<file path="src/rtl/mem_access_stage.sv">
// mem_access_stage: MEM pipeline stage issuing one load/store at a time to memoryController.
module mem_access_stage #(
    parameter int DATA_W = 192,
    parameter int SCALAR_W = 32,
    parameter int ADDR_W = 32,
    parameter int TAG_W = 5,
    parameter int unsigned RAM_BASE = 31000,
    parameter int RD_LATENCY = 1
) (
    input  logic              clk,
    input  logic              rst,
    input  logic              ex_valid,
    output logic              ex_ready,
    input  logic              ex_we,
    input  logic              ex_vecop,
    input  logic [ADDR_W-1:0] ex_address,
    input  logic [DATA_W-1:0] ex_wd,
    input  logic [TAG_W-1:0]  ex_tag,
    output logic              mc_we,
    output logic              mc_vecop,
    output logic [ADDR_W-1:0] mc_address,
    output logic [DATA_W-1:0] mc_wd,
    input  logic [DATA_W-1:0] mc_rd,
    output logic              wb_valid,
    input  logic              wb_ready,
    output logic [DATA_W-1:0] wb_data,
    output logic [TAG_W-1:0]  wb_tag,
    output logic              fault,
    output logic              busy
);
    typedef enum logic [1:0] {IDLE, ISSUE, WAIT, RESP} state_t;
    localparam int CNT_W = RD_LATENCY > 1 ? $clog2(RD_LATENCY) : 1;
    state_t state, state_nx;
    logic [CNT_W-1:0] cnt;
    logic lat_we, hs, bad_store;
    assign ex_ready = state == IDLE;
    assign busy = state != IDLE;
    assign wb_valid = state == RESP;
    assign mc_we = state == ISSUE && lat_we;
    assign hs = ex_valid && ex_ready;
    assign bad_store = ex_we && ex_address < ADDR_W'(RAM_BASE);
    always_ff @(posedge clk or posedge rst) begin
        if (rst) state <= IDLE;
        else state <= state_nx;
    end
    always_comb begin
        state_nx = state;
        unique case (state)
            IDLE:  state_nx = hs && !bad_store ? ISSUE : IDLE;
            ISSUE: state_nx = lat_we ? IDLE : WAIT;
            WAIT:  state_nx = cnt == '0 ? RESP : WAIT;
            RESP:  state_nx = wb_ready ? IDLE : RESP;
        endcase
    end
    // Faulting stores are not latched so the memory-side outputs keep their last values.
    always_ff @(posedge clk or posedge rst) begin
        if (rst) begin
            lat_we <= 1'b0;
            mc_vecop <= 1'b0;
            mc_address <= '0;
            mc_wd <= '0;
            wb_tag <= '0;
            wb_data <= '0;
            cnt <= '0;
            fault <= 1'b0;
        end else begin
            fault <= hs && bad_store;
            if (hs && !bad_store) begin
                lat_we <= ex_we;
                mc_vecop <= ex_vecop;
                mc_address <= ex_address;
                mc_wd <= ex_vecop ? ex_wd : DATA_W'(ex_wd[SCALAR_W-1:0]);
                wb_tag <= ex_tag;
            end
            if (state == ISSUE) cnt <= CNT_W'(RD_LATENCY - 1);
            else if (state == WAIT) cnt <= cnt - 1'b1;
            if (state == WAIT && cnt == '0)
                wb_data <= mc_vecop ? mc_rd : DATA_W'(mc_rd[SCALAR_W-1:0]);
        end
    end
endmodule

</file>
<file path="config.mk">
export PLATFORM = ihp-sg13g2
export DESIGN_NAME = mem_access_stage
export DESIGN_NICKNAME = d
export VERILOG_FILES = /design/src/rtl/mem_access_stage.sv
export SDC_FILE = /design/constraint.sdc
export NUM_CORES = 1
export LEC_CHECK = 0
export BUFFER_PORTS_ARGS = -buffer_cell sg13g2_buf_2
export CAP_MARGIN = 20
export CORE_MARGIN = 24
export CORE_UTILIZATION = 45
export CTS_BUF_LIST = sg13g2_buf_4
export DETAILED_ROUTE_END_ITERATION = 10
export HOLD_SLACK_MARGIN = 0.05
export PLACE_DENSITY = 0.77
export SYNTH_ARGS = -nofsm -noshare
export SYNTH_HDL_FRONTEND = slang
export SYNTH_SLANG_ARGS = --single-unit
</file>
<file path="constraint.sdc">
create_clock -name clk -period 9.6 [get_ports clk]
set_input_delay 2.88 -clock clk [delete_from_list [all_inputs] [get_ports clk]]
set_output_delay 2.88 -clock clk [all_outputs]
set_load 0.02 [all_outputs]
</file>
==> run summary, run 1 <==
outcome -> finished, violations left
failing checks -> fanout limit
top cell type by total area after synthesis -> dfrbpq_1
Area contributors post-synth -> dfrbpq_1 (64%), mux2_1 (15%), and2_1 (4.5%), o21ai_1 (4.5%), nand3_1 (4.4%)
TritonCTS Buffers -> 90
CTS H-tree lvls -> 4
worst slew pin tran -> 0.427 ns
Hold Path Class -> flip-flop to flip-flop
internal power -> 4.95 mW
Net count, final -> 2946
most frequent cells after synthesis -> dfrbpq_1 (427), mux2_1 (263), inv_1 (164)
Port-buffer cells -> 853
DRC -> 0
DP HPWL -> 83600 um
Net Sw Power -> 2.13 mW
chip width -> 318 um
wl on Metal2 -> 46500 um
CTS tree -> built
crit-path max FO -> 8
first-pass GRT wire length -> 135000 um
Clock Latency Late Sink -> 0.47 ns
antenna violations before repair -> 0
unrepaired setup endpoints after global routing -> false
Slew Limit Fails -> 0
critical path's slowest cell -> buf_1
LEAKAGE -> 2140 nW
initial DRC count -> 843
most frequent cell after synthesis -> dfrbpq_1
most used cell, CP -> buf_1
final hold slack -> 0.302 ns
Die Ht -> 318 um
Layout area overhead -> 28.3%
Yosys reg bits -> 427
core box area -> 0.0715 mm^2
CTS Hold Bufs -> 0
number of global-route vias before repair -> 15600
routed via count -> 14800
fin worst setup slack -> 4.66 ns
combinational share of power -> 33.4%
top cell type's share of synthesized area -> 63.6%
CP Class -> input pin to flip-flop
CP Capture Type -> flip-flop
ys flop type -> dfrbpq_1
Clk network pwr share -> 11.7%
Sw Share -> 30.1%
initial core utilization -> 46.0%
vias per cell -> 5.78
DRT Pass-1 Iters -> 5
DR WL Metal4 -> 2550 um
Overflow after GRT -> 0
clk_skew -> 0.0248 ns
CP top delay family -> buffers and inverters
top routing layer in use -> Metal5
Clock Tree Buf Depth -> 3
Syn Area/Cell -> 22.5 um^2
Power Density -> 168 mW/mm^2
# IOs -> 854
fillcell total -> 3562
ant diodes -> 0
row count -> 70
post-synth cell types -> 25
Setup TNS -> 0 ns
Final setup viols -> 0
Critical Path RT -> 9.93 ns
Slew HR -> 83.0%
# Taps -> 0
yosys warns -> 1
max-fanout violation count -> 1
Metal3 WL -> 48800 um
CTS sink cnt -> 427
root buffer cell -> buf_4
Cells after Synth -> 1465
register share of total power -> 54.9%
Setup WS pre-CTS -> 4.21 ns
final-report hold violation count -> 0
post-CTS setup repair buffer count -> 0
critical-path cell list -> buf_2, and2_1, o21ai_1, a21o_1, a21oi_2, buf_1, buf_1, buf_1, buf_1, buf_1, buf_1, buf_1, mux2_1
startpoint types -> input pin
Final Total Pwr -> 7.09 mW
overall routing resource usage -> 12.1%
achievable frequency -> 202 MHz
die area -> 0.101 mm^2
crit share post-route -> 51.4%
Post-DRT Antenna Nets -> 0
CP peak stage delay -> 0.26 ns
Mapped Nets -> 1892
Max-Cap Viols -> 0
per-cell routed wire length -> 38.3 um
fraction of layout cells with a size suffix above 1 -> 38.0%
largest net degree at the start of global routing -> 17
worst path bufs/invs -> 8
Worst EP arrival -> 5.27 ns
clock-pin slew on the worst setup and hold paths -> 0.04 ns
min Tclk post-route -> 4.94 ns
Total Wirelength -> 98100 um
post-synthesis sequential area ratio -> 63.6%
cts repair resizes -> 0
Max VDD drop -> 4.48 mV
cell area after synthesis -> 0.0329 mm^2
Final GP Congestion -> 0.675
==> placed cells by master (no fill, tap or decap) <==
| cell | netlist | final |
|---|---|---|
| dfrbpq_1 | 427 | 427 |
| nand2_1 | 1 | 1 |
| nor2_1 | 2 | 2 |
| buf_2 | 39 | 853 |
| buf_4 | 7 | 97 |
| o21ai_1 | 162 | 162 |
| mux2_1 | 263 | 263 |
| nor3_2 | 2 | 2 |
| and4_1 | 2 | 2 |
| nor4_1 | 3 | 3 |
| a21o_1 | 1 | 1 |
| nand4_1 | 1 | 1 |
| and2_1 | 162 | 162 |
| nor2b_1 | 1 | 1 |
| nand3_1 | 161 | 161 |
| nand2b_1 | 3 | 3 |
| a21oi_1 | 1 | 1 |
| inv_4 | 0 | 7 |
| and3_1 | 2 | 2 |
| or4_1 | 1 | 1 |
| inv_2 | 0 | 12 |
| inv_1 | 164 | 182 |
| buf_1 | 36 | 212 |
| or3_1 | 2 | 2 |
| a21oi_2 | 1 | 1 |
==> layer usage <==
metal / track usage (%) / vias up
Metal1: - / 7383
Metal2: 26.8 / 7079
Metal3: 21.5 / 342
Metal4: 0.448 / 6
Metal5: 0.127 / -
==> logic make-up after synthesis <==
logic type / synth area share, %
flops: 63.6
buf+inv: 7.72
simple gates: 9.60
mux: 14.5
compound gates: 4.58
==> worst paths after layout <==
check	depth (start not counted)	start	to	slack [ns]
hold / removal	2	wb_data[141]	wb_data[141]	0.30
setup reg to reg	13	state[1]	wb_data[19]	6.72
hold reg to reg	2	wb_data[141]	wb_data[141]	0.30
setup / recovery	13	ex_address[4]	mc_wd[138]	4.66
min in group asynchronous	2	rst	mc_wd[95]	2.69
max in group asynchronous	9	rst	mc_wd[176]	5.26
==> worst reg2reg max path, stage by stage (launching register included) <==
cell and delay, ns:
dfrbpq_1 0.23, inv_1 0.08, nor3_2 0.25, buf_1 0.22, buf_1 0.17, buf_1 0.23, buf_1 0.21, buf_1 0.19
buf_1 0.19, buf_1 0.18, buf_1 0.19, buf_1 0.18, buf_1 0.24, mux2_1 0.21
==> final cells by class <==
cell class | count | area (um^2) | share of cell area, %
Sequential cell | 427 | 20900 | 49.6
Timing Repair Buffer | 1065 | 9280 | 22.0
Clock inverter | 37 | 259 | 0.615
Clock buffer | 97 | 1410 | 3.34
Inverter | 164 | 894 | 2.12
Multi-Input combinational cell | 771 | 9440 | 22.4
==> power by group through the flow <==
stage          Sequential (mW)  Clock [mW]  Combinational (mW)
2_1_floorplan             4.32           0               0.937
3_3_place_gp              3.89           0                2.32
3_5_place_dp              3.91           0                2.36
4_1_cts                   3.89       0.830                2.37
5_1_grt                   3.95       0.904                2.52
6_report                  3.89       0.831                2.37
==> stage by stage <==
step | cell area (um^2) | util [%] | cells
after global placement | 40500 | 56.7 | 2427
after floorplan | 32900 | - | 1465
after CTS | 42200 | 59.0 | 2561
after global routing | 42200 | 59.0 | 2561
after detailed placement | 40500 | 56.7 | 2427
final | 42200 | 59.0 | 2561
==> state kept, by name (all words and copies together) (netlist names) <==
| name | flops |
|---|---|
| cnt | 1 |
| fault | 1 |
| mc_wd | 192 |
| wb_data | 192 |
| mc_vecop | 1 |
| state | 2 |
| wb_tag | 5 |
| lat_we | 1 |
| mc_address | 32 |
(Power assumes the default switching activity.)
==> inputs of run 2 (changes only) <==
--- a/config.mk
+++ b/config.mk
@@ -8,11 +8,11 @@
 export BUFFER_PORTS_ARGS = -buffer_cell sg13g2_buf_2
 export CAP_MARGIN = 20
 export CORE_MARGIN = 24
-export CORE_UTILIZATION = 45
+export CORE_UTILIZATION = 50
 export CTS_BUF_LIST = sg13g2_buf_4
 export DETAILED_ROUTE_END_ITERATION = 10
 export HOLD_SLACK_MARGIN = 0.05
-export PLACE_DENSITY = 0.77
+export PLACE_DENSITY = 0.81
 export SYNTH_ARGS = -nofsm -noshare
 export SYNTH_HDL_FRONTEND = slang
 export SYNTH_SLANG_ARGS = --single-unit
==> constraint.sdc (replaced) <==
create_clock -name clk -period 5.1 [get_ports clk]
set_input_delay 1.53 -clock clk [delete_from_list [all_inputs] [get_ports clk]]
set_output_delay 1.53 -clock clk [all_outputs]
set_load 0.02 [all_outputs]
==> run 2 against run 1 <==
Effect of this change:
- the run still ends with fanout limit unresolved
- utilization up 6.0 points
- cell area about the same
- sequential cell count unchanged
- global-route usage up 1.3 points
- critical path depth down 2
- clock power up 87%
- die area down 8.5%
- critical endpoint is now mc_wd[148]
- hold slack worse by 0.0015 ns
- sequential power up 88%
- clock skew up 0.0072 ns
==> run summary, run 2 (synthesis results as in run 1) <==
outcome -> finished, violations left
failing checks -> fanout limit
achievable frequency -> 328 MHz
max-fanout violation count -> 1 (unchanged)
CTS Hold Bufs -> 0 (unchanged)
overall routing resource usage -> 13.4% (+1.3 points)
R2R depth -> 9 (-4)
Max VDD drop -> 4.17 mV (-6.8%)
DP HPWL -> 84700 um (+1.2%)
antenna violations before repair -> 0 (unchanged)
Slew Limit Fails -> 0 (unchanged)
dpl cell area -> 0.0405 mm^2 (about the same)
crit share post-route -> 59.7%
final-report hold violation count -> 0 (unchanged)
Setup TNS -> 0 ns (unchanged)
Total Wirelength -> 99300 um (+1.2%)
Crit Reg-Reg Endpoint -> wb_data[78]
chip width -> 304 um (-4.4%)
clock-pin slew on the worst setup and hold paths -> 0.04 ns (about the same)
top flop regs -> mc_wd: 192 flops, wb_data: 192 flops, mc_address: 32 flops
# Taps -> 0 (unchanged)
Die Ht -> 304 um (-4.4%)
most used cell, CP -> buf_1
worst path bufs/invs -> 6 (-2)
Layout area overhead -> 28.4% (about the same)
vias per cell -> 5.79 (about the same)
Slew HR -> 85.4% (+2.4 points)
Clock Latency Late Sink -> 0.45 ns (-0.02 ns)
Sw Share -> 30.2% (+0.17 points)
Net Sw Power -> 4.04 mW (+90%)
CP top delay family -> buffers and inverters
Max-Cap Viols -> 0 (unchanged)
Clk network pwr share -> 11.6% (about the same)
initial DRC count -> 977 (+16%)
CTS H-tree lvls -> 4 (unchanged)
root buffer cell -> buf_4
Clock Tree Buf Depth -> 3 (unchanged)
Overflow after GRT -> 0 (unchanged)
final design instance area without fill -> 0.0422 mm^2 (about the same)
critical-path cell list -> buf_2, or3_1, o21ai_1, a21o_1, a21oi_2, buf_1, buf_1, buf_1, buf_1, buf_1, mux2_1
CP Capture Type -> flip-flop
initial core utilization -> 50.7% (+4.7 points)
worst slew pin tran -> 0.367 ns (-0.0607 ns)
FF-to-FF Start -> state[1]
routed via count -> 14900 (+0.45%)
DRT Pass-1 Iters -> 5 (unchanged)
fraction of layout cells with a size suffix above 1 -> 37.6% (-0.37 points)
Metal3 WL -> 50400 um (+3.2%)
CP peak stage delay -> 0.24 ns (-0.02 ns)
Power Density -> 317 mW/mm^2 (+88%)
crit-path max FO -> 8 (unchanged)
Hold Path Class -> flip-flop to flip-flop
core box area -> 0.0649 mm^2 (-9.2%)
Reg2Reg Setup Slack -> 2.89 ns (-3.83 ns)
# IOs -> 854 (unchanged)
TritonCTS Buffers -> 88 (-2.2%)
CTS sink cnt -> 427 (unchanged)
worst hold path depth -> 2 (unchanged)
commonest non-fill, non-tap cell in the layout -> buf_2
hold_sp -> wb_data[108]
startpoint types -> input pin
cts repair resizes -> 0 (unchanged)
DR WL Metal4 -> 2810 um (+10%)
most frequent cells in the layout -> buf_2 (854), dfrbpq_1 (427), mux2_1 (263)
ant diodes -> 0 (unchanged)
CP Class -> input pin to flip-flop
Final setup viols -> 0 (unchanged)
per-cell routed wire length -> 38.7 um (+0.88%)
unrepaired setup endpoints after global routing -> false
Critical Path RT -> 5.41 ns (-4.52 ns)
register share of total power -> 54.7% (-0.2 points)
die area -> 0.0927 mm^2 (-8.5%)
row count -> 67 (-4.3%)
clk_skew -> 0.0320 ns (+0.00720 ns)
CTS tree -> built
Worst EP arrival -> 3.35 ns (-1.92 ns)
LEAKAGE -> 1730 nW (-19%)
largest net degree at the start of global routing -> 17 (unchanged)
internal power -> 9.32 mW (+88%)
combinational share of power -> 33.7% (+0.3 points)
post-CTS setup repair buffer count -> 0 (unchanged)
Final GP Congestion -> 0.683 (+1.2%)
hold path endpoint -> wb_data[108]
Net count, final -> 2946 (unchanged)
wl on Metal2 -> 46000 um (-1.2%)
DRC -> 0 (unchanged)
number of global-route vias before repair -> 15700 (+0.72%)
critical path's slowest cell -> buf_1
Post-DRT Antenna Nets -> 0 (unchanged)
first-pass GRT wire length -> 137000 um (+1.2%)
min Tclk post-route -> 3.05 ns
Port-buffer cells -> 853 (unchanged)
[run 2: area by class of cell]
| type | instances | area (um^2) |
|---|---|---|
| clock buffers | 97 | 1410 |
| clock inverters | 44 | 270 |
| fillers | 2988 | 22700 |
| inverters | 164 | 898 |
| multi-input cells | 771 | 9440 |
| flip-flops and latches | 427 | 20900 |
| repair buffers | 1067 | 9290 |
[run 2: per-stage QoR]
step | hold slack (ns) | worst slack (ns) | total power, mW | util [%] | instances
5_1_grt | 0.313 | 2.02 | 13.9 | 65.0 | 2570
6_report | 0.301 | 2.05 | 13.4 | 65.0 | 2570
4_1_cts | 0.303 | 2.11 | 13.3 | 65.0 | 2570
3_3_place_gp | 0.287 | 1.73 | 11.7 | 62.5 | 2429
3_5_place_dp | 0.289 | 1.66 | 11.8 | 62.5 | 2429
2_1_floorplan | 0.306 | 1.52 | 9.85 | - | 1465
[run 2: worst max path at each step]
| stage | cells after the start | endpoint | start | slack (ns) |
|---|---|---|---|---|
| floorplan | 1 | cnt | rst | 1.52 |
| finish | 11 | mc_wd[148] | ex_address[7] | 2.05 |
| global placement | 11 | mc_wd[170] | ex_address[4] | 1.73 |
| CTS | 11 | mc_wd[175] | ex_address[7] | 2.11 |
| detailed placement | 11 | mc_wd[148] | ex_address[3] | 1.66 |
| global route | 11 | mc_wd[175] | ex_address[7] | 2.02 |
[run 2: worst reg2reg max path, stage by stage (launching register included)]
cell and delay [ns]:
dfrbpq_1 0.23, inv_1 0.09, nor3_2 0.33, buf_1 0.29
buf_1 0.26, buf_1 0.22, buf_1 0.19, buf_1 0.16
buf_1 0.20, o21ai_1 0.12
[run 2: routing by layer]
| layer | part of all wire (%) | GRT usage (%) |
|---|---|---|
| Metal5 | 0.22 | 0.0884 |
| Metal4 | 2.8 | 0.307 |
| Metal3 | 51 | 24.3 |
| Metal2 | 46 | 29.3 |
[run 2: power by group through the flow]
stage / logic (mW) / clock network (mW) / registers (mW)
floorplan: 1.76 / 0 / 8.09
global placement: 4.36 / 0 / 7.31
detailed placement: 4.47 / 0 / 7.34
CTS: 4.48 / 1.55 / 7.30
global route: 4.77 / 1.69 / 7.42
finish: 4.50 / 1.55 / 7.32
